[src/rtl/spirose_sched_pkg.sv]
// ============================================================================
// Module   : spirose_sched_pkg
// Purpose  : Shared constants and FSM state type for the slice scheduler.
// Revision : 1.0 - initial release
// ============================================================================
`default_nettype none

package spirose_sched_pkg;

  localparam int SLICES_PER_TURN = 256;
  localparam int PERIOD_W        = 24;

  typedef enum logic [1:0] {
    S_IDLE    = 2'd0,
    S_MEASURE = 2'd1,
    S_RUN     = 2'd2
  } sched_state_t;

endpackage : spirose_sched_pkg

`default_nettype wire

[src/rtl/sync_edge_detect.sv]
// ============================================================================
// Module   : sync_edge_detect
// Purpose  : 2-FF synchronizer with a registered rising-edge pulse; the pulse
//            appears three clocks after the asynchronous input rises.
// Revision : 1.0 - initial release
// ============================================================================
`default_nettype none

module sync_edge_detect (
  input  logic clk,
  input  logic nrst,
  input  logic async_in,
  output logic rise_pulse
);

  logic r_meta;
  logic r_sync;
  logic r_sync_d;
  logic r_pulse;

  always_ff @(posedge clk or negedge nrst) begin
    if (!nrst) begin
      r_meta   <= 1'b0;
      r_sync   <= 1'b0;
      r_sync_d <= 1'b0;
      r_pulse  <= 1'b0;
    end else begin
      r_meta   <= async_in;
      r_sync   <= r_meta;
      r_sync_d <= r_sync;
      r_pulse  <= r_sync & ~r_sync_d;
    end
  end

  assign rise_pulse = r_pulse;

endmodule : sync_edge_detect

`default_nettype wire

[src/rtl/slice_scheduler.sv]
// ============================================================================
// Module   : slice_scheduler
// Purpose  : Locks onto a rotation sync pulse, measures the revolution period
//            and issues SLICES_PER_TURN evenly spaced slices per turn.
//            Optional statistics outputs: define SLICE_SCHED_STATS_EN.
// Revision : 1.0 - initial release
// ============================================================================
`default_nettype none

module slice_scheduler #(
  parameter int SLICES_PER_TURN = spirose_sched_pkg::SLICES_PER_TURN,
  parameter int PERIOD_W        = spirose_sched_pkg::PERIOD_W,
  parameter int MIN_PERIOD      = 4 * SLICES_PER_TURN
) (
  input  logic                               clk,
  input  logic                               nrst,
  input  logic                               position_sync,
  input  logic                               slice_ready,
  output logic                               slice_valid,
  output logic [$clog2(SLICES_PER_TURN)-1:0] slice_index,
  output logic                               turn_start,
  output logic                               blank,
  output logic                               overrun
`ifdef SLICE_SCHED_STATS_EN
  ,
  output logic [PERIOD_W-1:0]                turn_period,
  output logic [15:0]                        overrun_count
`endif
);

  import spirose_sched_pkg::*;

  localparam int                 c_idx_w      = $clog2(SLICES_PER_TURN);
  localparam logic [c_idx_w-1:0] c_idx_max    = c_idx_w'(SLICES_PER_TURN - 1);
  localparam logic [PERIOD_W:0]  c_acc_step   = (PERIOD_W + 1)'(SLICES_PER_TURN);
  localparam logic [PERIOD_W-1:0] c_min_period = PERIOD_W'(MIN_PERIOD);
  localparam logic [PERIOD_W-1:0] c_cnt_max    = '1;

  sched_state_t        r_state;
  sched_state_t        w_state_next;

  logic [PERIOD_W-1:0] r_counter;
  logic [PERIOD_W-1:0] r_period;
  logic [PERIOD_W:0]   r_acc;
  logic [PERIOD_W:0]   w_acc_sum;
  logic [c_idx_w-1:0]  r_index;
  logic                r_valid;
  logic                r_turn_start;
  logic                r_overrun;

  logic                w_edge;
  logic                w_timeout;
  logic                w_accept;
  logic                w_tick;
  logic                w_issue;
  logic                w_overrun_evt;
  logic                w_enter_idle;

  sync_edge_detect u_sync_edge (
    .clk        (clk),
    .nrst       (nrst),
    .async_in   (position_sync),
    .rise_pulse (w_edge)
  );

  // Timeout only matters while locked or measuring; in IDLE a saturated
  // counter must still let the first edge through.
  assign w_timeout = (r_counter == c_cnt_max) && (r_state != S_IDLE);
  assign w_accept  = w_edge && (r_counter >= c_min_period) && !w_timeout;

  // Phase accumulator: adds SLICES_PER_TURN per clock and wraps at the
  // period, so one tick every period/SLICES_PER_TURN clocks without a divider.
  assign w_acc_sum = r_acc + c_acc_step;
  assign w_tick    = (r_state == S_RUN) && !w_accept && (w_acc_sum >= {1'b0, r_period});

  // A tick at the saturated index produces no new slice.
  assign w_issue       = (w_accept && (r_state != S_IDLE)) || (w_tick && (r_index != c_idx_max));
  assign w_overrun_evt = w_issue && r_valid && !slice_ready;
  assign w_enter_idle  = (r_state != S_IDLE) && (w_state_next == S_IDLE);

  // FSM state register
  always_ff @(posedge clk or negedge nrst) begin
    if (!nrst) begin
      r_state <= S_IDLE;
    end else begin
      r_state <= w_state_next;
    end
  end

  // FSM next-state logic
  always_comb begin
    w_state_next = r_state;
    case (r_state)
      S_IDLE: begin
        if (w_accept) begin
          w_state_next = S_MEASURE;
        end
      end
      S_MEASURE: begin
        if (w_timeout) begin
          w_state_next = S_IDLE;
        end else if (w_accept) begin
          w_state_next = S_RUN;
        end
      end
      S_RUN: begin
        if (w_timeout) begin
          w_state_next = S_IDLE;
        end
      end
      default: begin
        w_state_next = S_IDLE;
      end
    endcase
  end

  // FSM outputs
  always_comb begin
    blank = 1'b1;
    if (r_state == S_RUN) begin
      blank = 1'b0;
    end
  end

  always_ff @(posedge clk or negedge nrst) begin
    if (!nrst) begin
      r_counter    <= '0;
      r_period     <= '0;
      r_acc        <= '0;
      r_index      <= '0;
      r_valid      <= 1'b0;
      r_turn_start <= 1'b0;
      r_overrun    <= 1'b0;
    end else begin
      r_turn_start <= w_accept;

      if (w_accept) begin
        r_counter <= '0;
      end else if (r_counter != c_cnt_max) begin
        r_counter <= r_counter + 1'b1;
      end

      if (w_accept) begin
        r_acc <= '0;
        if (r_state != S_IDLE) begin
          r_period <= r_counter + 1'b1;
          r_index  <= '0;
        end
      end else if (r_state == S_RUN) begin
        if (w_tick) begin
          r_acc <= w_acc_sum - {1'b0, r_period};
          if (r_index != c_idx_max) begin
            r_index <= r_index + 1'b1;
          end
        end else begin
          r_acc <= w_acc_sum;
        end
      end

      if (w_enter_idle) begin
        r_valid <= 1'b0;
      end else if (w_issue) begin
        r_valid <= 1'b1;
      end else if (r_valid && slice_ready) begin
        r_valid <= 1'b0;
      end

      if (w_overrun_evt) begin
        r_overrun <= 1'b1;
      end
    end
  end

  assign slice_valid = r_valid;
  assign slice_index = r_index;
  assign turn_start  = r_turn_start;
  assign overrun     = r_overrun;

`ifdef SLICE_SCHED_STATS_EN
  logic [15:0] r_overrun_count;

  always_ff @(posedge clk or negedge nrst) begin
    if (!nrst) begin
      r_overrun_count <= '0;
    end else if (w_overrun_evt && (r_overrun_count != 16'hFFFF)) begin
      r_overrun_count <= r_overrun_count + 16'd1;
    end
  end

  assign turn_period   = r_period;
  assign overrun_count = r_overrun_count;
`endif

endmodule : slice_scheduler

`default_nettype wire

[config.mk]
export PLATFORM = ihp-sg13g2
export DESIGN_NAME = slice_scheduler
export DESIGN_NICKNAME = d
export VERILOG_FILES = /design/src/rtl/spirose_sched_pkg.sv /design/src/rtl/sync_edge_detect.sv /design/src/rtl/slice_scheduler.sv
export SDC_FILE = /design/constraint.sdc
export NUM_CORES = 1
export LEC_CHECK = 0
export BUFFER_PORTS_ARGS = -buffer_cell sg13g2_buf_2
export CORE_MARGIN = 22
export CORE_UTILIZATION = 47
export DETAILED_ROUTE_END_ITERATION = 8
export PLACE_DENSITY = 0.64
export SLEW_MARGIN = 15
export SYNTH_ARGS = -nofsm -noshare
export SYNTH_HDL_FRONTEND = slang
export SYNTH_SLANG_ARGS = --single-unit
export TNS_END_PERCENT = 30
[constraint.sdc]
create_clock -name clk -period 3.96 [get_ports clk]
set_input_delay 0.198 -clock clk [delete_from_list [all_inputs] [get_ports clk]]
set_output_delay 0.198 -clock clk [all_outputs]
set_load 0.05 [all_outputs]
After elaboration in Yosys (flattened, before gate mapping)
Index checks and enable logic that the tools add are counted.
- ROM bits: 0
- input bits: 4
- memories: 0
- bits in writable memories: 0
- latch bits: 0
- register bits: 90
- output and inout bits: 12
- logic and storage cells: 70
- add/subtract/negate cells: 4
- divide/modulo/power cells: 0
- shifts and indexed selects: 0
- muxes and demuxes: 19
- bitwise operators: 2
- multiply operators: 0
- reductions and logical operators: 25
- order comparisons: 2
- equality and inequality tests: 6
- operator list (cell ; number):
    two-way mux 25 bit ; 3
    two-way mux 24 bit ; 2
    two-way mux 8 bit ; 5
    adder 25 x 9 -> 25 bit (second input constant) ; 1
    greater-or-equal comparator 25 x 24 -> 1 bit ; 1
    subtractor 25 x 24 -> 25 bit ; 1
    adder 24 x 1 -> 24 bit (second input constant) ; 1
    equality test 24 bit (second input constant) ; 1
    greater-or-equal comparator 24 x 11 -> 1 bit (second input constant) ; 1
    != test 24 bit (second input constant) ; 1
    logical AND 1 bit ; 11
    nonzero test 2 bit ; 5
    adder 8 x 1 -> 8 bit (second input constant) ; 1
    two-way mux 2 bit ; 4
    != test 8 bit (second input constant) ; 1
    case mux 2 bit (3 select lines) ; 1
    logical NOT 2 bit ; 2
    two-way mux 1 bit ; 4
    AND reduction 4 bit ; 1
    logical NOT 1 bit ; 3
    nonzero test 3 bit ; 1
    equality test 2 x 1 -> 1 bit (second input constant) ; 1
    equality test 2 bit (second input constant) ; 1
    != test 2 x 1 -> 1 bit (second input constant) ; 1
    4 further kinds ; 4

Longest topological paths before layout
Gate-level depths: netlist of run 1.
- depth after elaboration: 11
- gate-level depth with buffers: 19
- mapped depth without buffers: 13

Cells and area by module
Synthesis of run 1 repeated with hierarchy kept, for this count alone.
- cells, all modules: 880
- area total of the unflattened synthesis: 12128.6 µm²
- by module, submodules not included (module ; sequential area each (µm²) ; cells each ; times used ; area an instance (µm²)):
    slice_scheduler ; 4213.0 ; 875 ; 1 ; 11920.0
    sync_edge_detect ; 196.0 ; 5 ; 1 ; 208.7

Worst setup path before layout of run 1
Ideal clock, no wire load.
- path kind: register to register
- start: register r_acc[11]
- end: register r_acc[20]
- path slack: 1.737 ns
- path buffers: 5
- library setup time: 0.121 ns
- cell stages (with the launch flop): 19
- required time: 3.839 ns
- arrival time: 2.102 ns
- period minus slack after synthesis: 2.223 ns
- cells stage by stage: dfrbpq_1 -> buf_2 -> and4_1 -> buf_1 -> and4_1 -> buf_2 -> and4_1 -> a221oi_1 -> or3_1 -> a21oi_1 -> a221oi_1 -> buf_2 -> a21oi_1 -> buf_4 -> nand4_1 -> or3_1 -> nand4_1 -> mux2_1 -> nand2b_1
- cells in the longest elaborated chain, start to end: 6
- elaborated cells on any way between the ends: 7
- those cells by class: 2 x add/sub; 1 x order compare; 3 x mux; 1 x reduce/logical
- RTL lines (what ; line ; source):
    start: declaration ; slice_scheduler.sv:44 ; logic [PERIOD_W:0] r_acc;
    start signal: assignment ; slice_scheduler.sv:151 ; r_acc <= w_acc_sum - {1'b0, r_period};
    start signal: assignment ; slice_scheduler.sv:156 ; r_acc <= w_acc_sum;
    adder 25 x 9 -> 25 bit (*) ; slice_scheduler.sv:73 ; assign w_acc_sum = r_acc + c_acc_step;
    greater-or-equal comparator 25 x 24 -> 1 bit ; slice_scheduler.sv:74 ; assign w_tick = (r_state == S_RUN) && !w_accept && (w_acc_sum >= {1'b0, r_period});
    logical AND 1 bit ; slice_scheduler.sv:74 ;
    two-way mux 25 bit (*) ; slice_scheduler.sv:150 ; if (w_tick) begin
    two-way mux 25 bit (*) ; slice_scheduler.sv:149 ; end else if (r_state == S_RUN) begin
    two-way mux 25 bit (*) ; slice_scheduler.sv:143 ; if (w_accept) begin
Every way passes the cells marked *; elsewhere a longest branch is shown, timed or not. The select of a mux whose other input is x is not followed.
A chain may end at the register's enable or synchronous reset.

Final worst setup path of run 1
- start: register r_acc[9]
- end: register r_acc[11]
Same word-level chain as after synthesis.

==> results.yml, run 1 <==
logic_synthesis:
  syn_area_per_cell_sq_um: 13.4
  syn_nets: 917
  synth_cell_types: 35
  ys.flop_type: "dfrbpq_1"
  syn_inst: 913
  ys_ff_latch: 90
  yosysSeqAreaShare: 0.360
  synth-warning-count: 1
  synth_area_sq_um: 12200
pwr:
  power.density_nw_per_um2: 164
  ir_drop_v: 0.00655
  p_total_mw: 2.13
  p_int_mw: 1.84
  p_leak_nw: 851
  comb_power_share: 0.008
  switching_share: 0.138
  pwr-share-clk: 0.418
  power_switching_uw: 294
  pwr-share-seq: 0.575
timing:
  holdWs_ps: 107
  fin_skew_ps: 7.77
  drv_fanout: 1
  rsz0062_at_grt: "false"
  relSlewSlack: 0.758
  setup_viol: 0
  tns_ps: 0
  period_needed_ps: 3000
  fin_crit_sh: 0.756
  finalHoldViolCount: 0
  worst_slew_pin_slew_ps: 607
  max_freq_mhz: 334
  slew_violations: 0
global_route:
  grt_max_degree: 17
  grt_pass1_wl_mm: 35.7
  antenna_found_initial: 0
  first_global_vias: 6039
  grt.overflow.total: 0
  track_usage: 0.0704
layout:
  stdcell_area_sq_um: 13000
  fillerInstances: 1501
  multi_input_area_sq_um: 6860
  finalNetCount: 940
  layout.cells.non_filler: 940
  layout_common_cells: "107 x o21ai_1, 96 x nor2_1, 90 x dfrbpq_1"
  drive_gt1_frac: 0.0489
  area_delta_synth_final_pct: 5.96
  n_antenna_cell: 0
  regArea_sq_um: 4410
  final_common_cell: "o21ai_1"
floorplanning:
  tapCellCount: 0
  num_io_pins: 16
  dieArea_sq_um: 42200
  die_h_microns: 205
  initial_utilization: 0.478
  core_area_sq_um: 25600
  rows: 42
  die_x_microns: 205
clocking:
  clk_pin_slew_worst_paths_ps: 30
  cts_tree: "done"
  htree_levels: 4
  cts_buffer_depth: 2
  clk_latency_ps: 300
  cts-resized-gates: 0
  post-cts-setup-buffers: 0
  ctsRootBufferMaster: "buf_8"
  cts_made_buffers: 17
  clock-sinks: 90
placement:
  place_congestion: 0.495
  dp_hpwl_mm: 17.1
  portBuffers: 15
  place_area_sq_um: 12200
  dp_cells: 916
worst_setup_path:
  end_kind: "flip-flop"
  cp.required_ps: 4130
  start_kind: "flip-flop"
  critical_path.max_fanout: 8
  critPathKind: "flip-flop to flip-flop"
  cp.arrival_ps: 3160
drt:
  routed_via_density: 6.55
  num_vias: 6161
  first_pass_iters: 5
  wl_metal3_mm: 10.3
  drtIter0Drc: 295
  drc_errors: 0
  antenna_left: 0
  wl_metal2_mm: 11.3
  drt-total-wl_mm: 22.1
  route.metal4.wl_microns: 510
  drt-wirelength-per-cell_microns: 23.5
run_status:
  failed_checks: "fanout limit"
  status: "finished with violations"
job:
  max-cap-violations: 0
min_path:
  min_path_type: "input port to async pin"
state kept, by name, summed over array words and instances, names as in the netlist, 2 cells and up:
| name | count |
|---|---|
| r_period | 24 |
| r_state | 2 |
| r_counter | 24 |
| slice_index | 8 |
| r_acc | 25 |
cells in the mapped netlist (all sizes together), types with 10 or more instances:
master / n / share of area
o21ai: 107 / 0.079
nor2: 98 / 0.059
dfrbpq: 90 / 0.36
buf: 84 / 0.059
a21oi: 81 / 0.060
nand2: 75 / 0.045
inv: 45 / 0.020
nand3: 37 / 0.027
nor3: 36 / 0.029
xnor2: 36 / 0.043
nand2b: 30 / 0.022
a21o: 22 / 0.023
nand4: 22 / 0.020
and2: 20 / 0.015
a221oi: 18 / 0.021
a22oi: 17 / 0.015
xor2: 17 / 0.020
nor2b: 13 / 0.0099
nor4: 12 / 0.013
and4: 11 / 0.013
and3: 10 / 0.010
mux2: 10 / 0.015
power by group through the flow:
stage          combinational, mW  clock, mW  sequential [mW]
2_1_floorplan           0.000505          0             1.24
3_3_place_gp              0.0160          0             1.24
3_5_place_dp              0.0161          0             1.24
4_1_cts                   0.0167      0.905             1.23
5_1_grt                   0.0179      0.939             1.22
6_report                  0.0162      0.890             1.23
metal layers:
metal / share of wire / vias up / track usage
Metal1: - / 3275 / -
Metal5: 0.00045 / - / 0
Metal3: 0.47 / 118 / 0.121
Metal4: 0.023 / 2 / 0.000316
Metal2: 0.51 / 2766 / 0.165
critical path, cell delays in order (launching register included):
cell and delay (ps):
dfrbpq_1 240, nand4_1 320, nor3_2 340, a221oi_1 250, a21oi_1 130, o21ai_1 70
a21o_1 210, and4_1 150, a21oi_1 310, buf_1 270, buf_1 150, nand3b_1 100
xnor2_1 130, o21ai_1 100, nand2_1 70, o21ai_1 40
final timing paths:
kind,startpoint,endpoint,slack (ps),cells after the start
setup / recovery,r_acc[9],r_acc[11],960,15
hold / removal,nrst,u_sync_edge.r_meta,110,1
min in group clk,slice_ready,overrun,120,3
setup reg to reg,r_acc[9],r_acc[11],960,15
hold reg to reg,u_sync_edge.r_meta,u_sync_edge.r_sync,190,0
max in group asynchronous,nrst,r_acc[7],2930,5
kinds of logic after synthesis:
logic type,synth area share
multiplexers,0.0148
flip-flops,0.360
AND/OR/NAND/NOR,0.284
AO/OA/AOI/OAI,0.199
XOR/XNOR,0.0628
buffers and inverters,0.0794
layout make-up:
cell class                 instances  area share
clock buffer                      17      0.0578
clock inverter                     6     0.00252
inverter                          45      0.0189
multi-input combinational        694       0.529
sequential                        90       0.340
timing repair buffer              88      0.0520
what timing repair did:
action / CTS / global route
endpoints found under the hold margin: 1 / 0
setup endpoints to repair: 0 / 0
hold buffers: 1 / 0
metrics by stage:
step,worst slack (ps),utilization
floorplan,1740,-
global placement,1070,0.475
detailed placement,1020,0.475
CTS,1000,0.507
global route,748,0.507
finish,965,0.507
Note: power is estimated with default switching activity, not from simulation.
==> run 2: changes to the inputs <==
--- a/config.mk
+++ b/config.mk
@@ -5,11 +5,12 @@
 export SDC_FILE = /design/constraint.sdc
 export NUM_CORES = 1
 export LEC_CHECK = 0
+export ABC_AREA = 1
 export BUFFER_PORTS_ARGS = -buffer_cell sg13g2_buf_2
 export CORE_MARGIN = 22
 export CORE_UTILIZATION = 47
 export DETAILED_ROUTE_END_ITERATION = 8
-export PLACE_DENSITY = 0.64
+export PLACE_DENSITY = 0.65
 export SLEW_MARGIN = 15
 export SYNTH_ARGS = -nofsm -noshare
 export SYNTH_HDL_FRONTEND = slang
==> constraint.sdc (replaced) <==
create_clock -name clk -period 3.15 [get_ports clk]
set_input_delay 0.1575 -clock clk [delete_from_list [all_inputs] [get_ports clk]]
set_output_delay 0.1575 -clock clk [all_outputs]
set_load 0.05 [all_outputs]
==> results.yml, run 2 <==
clocking:
  cts_made_buffers: 17
  ctsRootBufferMaster: "buf_8"
  clk_pin_slew_worst_paths_ps: 30
  cts_buffer_depth: 2
  htree_levels: 4
  clk_latency_ps: 300
  clock-sinks: 90
  cts_tree: "done"
drt:
  drt-total-wl_mm: 15.5
  drc_errors: 0
  antenna_left: 0
  drtIter0Drc: 213
  drt-wirelength-per-cell_microns: 19.8
  first_pass_iters: 4
  routed_via_density: 5.65
  num_vias: 4443
global_route:
  use_metal4: 0.000655
  first_global_vias: 4432
  antenna_found_initial: 0
  grt.overflow.total: 0
  track_usage: 0.0628
  grt_max_degree: 17
  busiest_layer: "Metal2"
  use_metal3: 0.0986
  grt_pass1_wl_mm: 25.5
  grt_use_metal2: 0.159
logic_synthesis:
  synth_cell_types: 27
  post-synth-top-area-cell: "dfrbpq_1"
  yosysTopAreaCellShare: 0.459
  synth-warning-count: 1
  ys_ff_latch: 90
  synth_commonest_cells: "135 x nand2_1, 125 x inv_1, 90 x dfrbpq_1, 82 x nor2_1, 73 x o21ai_1"
  yosysSeqAreaShare: 0.459
  syn_area_per_cell_sq_um: 13.5
  synth_area_sq_um: 9610
  synth.most_common_cell: "nand2_1"
  ys.flop_type: "dfrbpq_1"
  yosys-top-cells-area: "dfrbpq_1 46%, nand2_1 10%, inv_1 7.1%"
  syn_nets: 715
  syn_inst: 711
worst_setup_path:
  critPathMostFrequentCell: "nand2_2"
  cp_slowest_cell: "dfrbpq_2"
  cp.required_ps: 3320
  end_kind: "flip-flop"
  critPathKind: "flip-flop to flip-flop"
  critical_path.max_fanout: 7
  start_kind: "flip-flop"
  cp.arrival_ps: 3070
  worst_path_largest_cell_delay_ps: 200
layout:
  n_antenna_cell: 0
  stdcell_area_sq_um: 10900
  largest_reg_flops: 25
  layout.cells.non_filler: 787
  multi_input_area_sq_um: 4370
  final_common_cell: "nand2_1"
  regArea_sq_um: 4410
  final_core_util: 0.544
  top_regs: "r_acc: 25 flops, r_counter: 24 flops, r_period: 24 flops"
  regMostFlops: "r_acc"
  fillerInstances: 1157
  area_delta_synth_final_pct: 12.9
  layout_common_cells: "133 x nand2_1, 129 x inv_1, 88 x dfrbpq_1"
  finalNetCount: 787
  drive_gt1_frac: 0.108
floorplanning:
  num_io_pins: 16
  dieArea_sq_um: 35000
  core_area_sq_um: 19900
  tapCellCount: 0
  initial_utilization: 0.482
  die_h_microns: 187
  die_x_microns: 187
  rows: 37
run_status:
  status: "finished with violations"
  failed_checks: "fanout limit"
pwr:
  ir_drop_v: 0.00647
  p_leak_nw: 621
  power.density_nw_per_um2: 247
  p_total_mw: 2.68
timing:
  fin_skew_ps: 4.68
  max_freq_mhz: 345
  rsz0062_at_grt: "true"
  holdWs_ps: 72.2
  relSlewSlack: 0.891
  finalHoldViolCount: 0
  fin_crit_sh: 0.920
  tns_ps: 0
  setup_viol: 0
  fin_ws_ps: 251
  slew_violations: 0
  period_needed_ps: 2900
  worst_slew_pin_slew_ps: 274
  drv_fanout: 1
placement:
  place_area_sq_um: 9870
  place_congestion: 0.489
  portBuffers: 15
  dp_cells: 747
  place_ws_ps: 54.7
  dp_hpwl_mm: 11.7
job:
  max-cap-violations: 0
min_path:
  min_path_type: "input port to flip-flop"
==> run 2: cell count changes after synthesis, moves of 16 or more <==
cell / before / now
a21o_1: 22 / 2
a21oi_1: 80 / 33
a221oi_1: 18 / 0
a22oi_1: 17 / 1
and2_1: 20 / 3
buf_1: 56 / 11
inv_1: 45 / 125
nand2_1: 73 / 135
nand2b_1: 30 / 13
nand4_1: 22 / 0
nor3_1: 32 / 8
o21ai_1: 107 / 73
==> run 2: per-layer routing <==
metal / share of wire / wire [microns] / up-vias
Metal2: 0.53 / 8270 / 1960
Metal4: 0.024 / 369 / 0
Metal3: 0.44 / 6910 / 67
Metal5: 0 / 0 / -
Metal1: - / - / 2416
==> run 2: final timing paths <==
check | from | to | cells past startpoint | slack [ps]
max | r_counter[0] | slice_index[4] | 31 | 250
min | slice_ready | overrun | 4 | 70
max reg2reg | r_counter[0] | slice_index[4] | 31 | 250
min reg2reg | u_sync_edge.r_meta | u_sync_edge.r_sync | 0 | 200
max in group asynchronous | nrst | r_acc[8] | 4 | 2230
min in group asynchronous | nrst | slice_index[2] | 1 | 100
==> run 2: where the power goes <==
group          switching [mW]  internal [mW]
Sequential           0.000473           1.54
Combinational          0.0157        0.00429
Clock                   0.351          0.765
Total                   0.367           2.31
==> run 2: logic make-up (layout without fill, tap and decap cells) <==
logic type,Yosys count,after routing,share of synthesized area
buf+inv,144,220,0.0883
xor+xnor,54,54,0.0815
simple gates,313,313,0.266
compound gates,110,110,0.105
flops,90,90,0.459
==> run 2: final cells by class <==
class | instances | share of cell area
multi-input combinational | 477 | 0.403
timing repair buffer | 70 | 0.0535
clock inverter | 6 | 0.00301
inverter | 127 | 0.0647
sequential | 90 | 0.407
clock buffer | 17 | 0.0691
==> run 2: critical path, delay by kind of cell (launching register included) <==
kind / cells / cell delay [ps]
flops: 1 / 200
buf+inv: 6 / 350
simple gates: 24 / 2040
compound gates: 1 / 170
==> run 2: what timing repair did <==
| action | in CTS | in global routing |
|---|---|---|
| setup endpoints to repair | 0 | 39 |
| setup buffers | 0 | 16 |
| resized for setup | 0 | 17 |
| hold endpoints to repair | 1 | 0 |
| hold buffers | 1 | 0 |
==> run 3: changes to the inputs <==
--- a/config.mk
+++ b/config.mk
@@ -5,12 +5,11 @@
 export SDC_FILE = /design/constraint.sdc
 export NUM_CORES = 1
 export LEC_CHECK = 0
-export ABC_AREA = 1
 export BUFFER_PORTS_ARGS = -buffer_cell sg13g2_buf_2
 export CORE_MARGIN = 22
 export CORE_UTILIZATION = 47
 export DETAILED_ROUTE_END_ITERATION = 8
-export PLACE_DENSITY = 0.65
+export PLACE_DENSITY = 0.64
 export SLEW_MARGIN = 15
 export SYNTH_ARGS = -nofsm -noshare
 export SYNTH_HDL_FRONTEND = slang
==> results.yml, run 3 (same netlist as run 1, synthesis figures left out) <==
timing:
  relSlewSlack: 0.776
  tns_ps: 0
  finalHoldViolCount: 0
  period_needed_ps: 2770
  worst_slew_pin_slew_ps: 562
  slew_violations: 0
  drv_fanout: 1
  fin_skew_ps: 5.89
  rsz0062_at_grt: "false"
  max_freq_mhz: 360
  setup_viol: 0
  fin_crit_sh: 0.881
global_route:
  first_global_vias: 6148
  grt.overflow.total: 0
  antenna_found_initial: 0
  grt_pass1_wl_mm: 36.1
  track_usage: 0.0708
  grt_max_degree: 17
clocking:
  post-cts-setup-buffers: 0
  ctsRootBufferMaster: "buf_8"
  htree_levels: 4
  cts_buffer_depth: 2
  clk_pin_slew_worst_paths_ps: 30
  clk_latency_ps: 290
  cts_tree: "done"
  cts_made_buffers: 17
  clock-sinks: 90
layout:
  n_antenna_cell: 0
  top_regs: "r_acc: 25 flops, r_counter: 24 flops, r_period: 24 flops"
  layout_common_cells: "107 x o21ai_1, 96 x nor2_1, 90 x dfrbpq_1"
  fillerInstances: 1510
  regMostFlops: "r_acc"
  area_delta_synth_final_pct: 6.77
  finalNetCount: 953
  final_common_cell: "o21ai_1"
  largest_reg_flops: 25
  drive_gt1_frac: 0.0514
drt:
  drc_errors: 0
  drt-wirelength-per-cell_microns: 23.6
  first_pass_iters: 4
  antenna_left: 0
  num_vias: 6274
  drt-total-wl_mm: 22.4
  routed_via_density: 6.58
  drtIter0Drc: 264
pwr:
  power.density_nw_per_um2: 204
  power_switching_uw: 362
  ir_drop_v: 0.00198
  p_int_mw: 2.31
  comb_power_share: 0.008
  p_leak_nw: 842
  switching_share: 0.136
  p_total_mw: 2.67
  pwr-share-clk: 0.416
  pwr-share-seq: 0.576
worst_setup_path:
  critPathKind: "flip-flop to flip-flop"
  start_kind: "flip-flop"
  reg2reg_slack_ps: 380
  cp.required_ps: 3330
  r2r-end: "r_acc[10]"
  crit_end: "r_acc[10]"
  cp_slowest_cell: "a221oi_1"
  cp.arrival_ps: 2950
  crit_start: "r_acc[10]"
  critical_path.max_fanout: 8
  worst_path_largest_cell_delay_ps: 320
  end_kind: "flip-flop"
  crit_chain: "nand4_1 > buf_1 > nor3_2 > nor2b_2 > a221oi_1 > or2_1 > nor2_1 > a221oi_1 > a21oi_1 > buf_2 > buf_1 > nand2_1 > xor2_1 > o21ai_1 > a21o_1"
  worst_r2r_path_depth: 15
  timing.rr.start: "r_acc[10]"
floorplanning:
  rows: 42
  dieArea_sq_um: 42200
  tapCellCount: 0
  die_x_microns: 205
  num_io_pins: 16
  die_h_microns: 205
  core_area_sq_um: 25600
  initial_utilization: 0.478
run_status:
  status: "finished with violations"
  failed_checks: "fanout limit"
placement:
  portBuffers: 15
  place_congestion: 0.493
  dp_hpwl_mm: 17.4
min_path:
  min_path_type: "input port to async pin"
job:
  max-cap-violations: 0
==> run 3: worst max-delay path, delay by kind of cell (launching register included) <==
family | cells | cell delay [ps]
flops | 1 | 240
compound gates | 5 | 1030
xor+xnor | 1 | 130
buf+inv | 3 | 490
simple gates | 6 | 750
==> run 3: repair_timing <==
item | in CTS | in global routing
endpoints found under the setup margin | 0 | 0
gates resized for setup | 0 | 0
hold endpoints to repair | 1 | 0
hold buffers | 1 | 0
==> run 3: how the worst min path moves through the flow <==
stage | to | slack (ps) | cells past startpoint
detailed placement | u_sync_edge.r_sync | 190 | 0
finish | u_sync_edge.r_meta | 70 | 1
global placement | u_sync_edge.r_sync | 190 | 0
global route | u_sync_edge.r_meta | 40 | 1
floorplan | u_sync_edge.r_sync | 180 | 0
CTS | u_sync_edge.r_sync | 50 | 1
==> run 3: metrics by stage <==
| step | area [sq um] | util | instances | hold slack, ps | setup slack, ps |
|---|---|---|---|---|---|
| 3_5_place_dp | 12300 | 0.479 | 929 | 190 | 421 |
| 6_report | 13100 | 0.511 | 953 | 68.4 | 376 |
| 3_3_place_gp | 12300 | 0.479 | 929 | 189 | 394 |
| 2_1_floorplan | 12200 | - | 913 | 184 | 927 |
| 4_1_cts | 13100 | 0.511 | 953 | 50.2 | 409 |
| 5_1_grt | 13100 | 0.511 | 953 | 43.6 | 164 |
==> run 3: layout make-up <==
| class | count | area (sq um) | area share |
|---|---|---|---|
| Clock buffer | 17 | 749 | 0.0573 |
| Clock inverter | 6 | 32.7 | 0.00250 |
| Inverter | 45 | 245 | 0.0187 |
| Multi-Input combinational cell | 694 | 6860 | 0.525 |
| Sequential cell | 90 | 4410 | 0.337 |
| Timing Repair Buffer | 101 | 775 | 0.0593 |
==> run 3: layer usage <==
metal / global-route usage / wire length, microns
Metal2: 0.164 / 11100
Metal3: 0.124 / 10700
Metal4: 0 / 620
Metal5: 0 / 40
==> run 3: power groups by stage <==
stage | Sequential [mW] | Clock [mW] | Combinational (mW)
floorplan | 1.56 | 0 | 0.000609
global placement | 1.55 | 0 | 0.0199
detailed placement | 1.55 | 0 | 0.0201
CTS | 1.54 | 1.13 | 0.0208
global route | 1.54 | 1.18 | 0.0222
finish | 1.54 | 1.11 | 0.0201
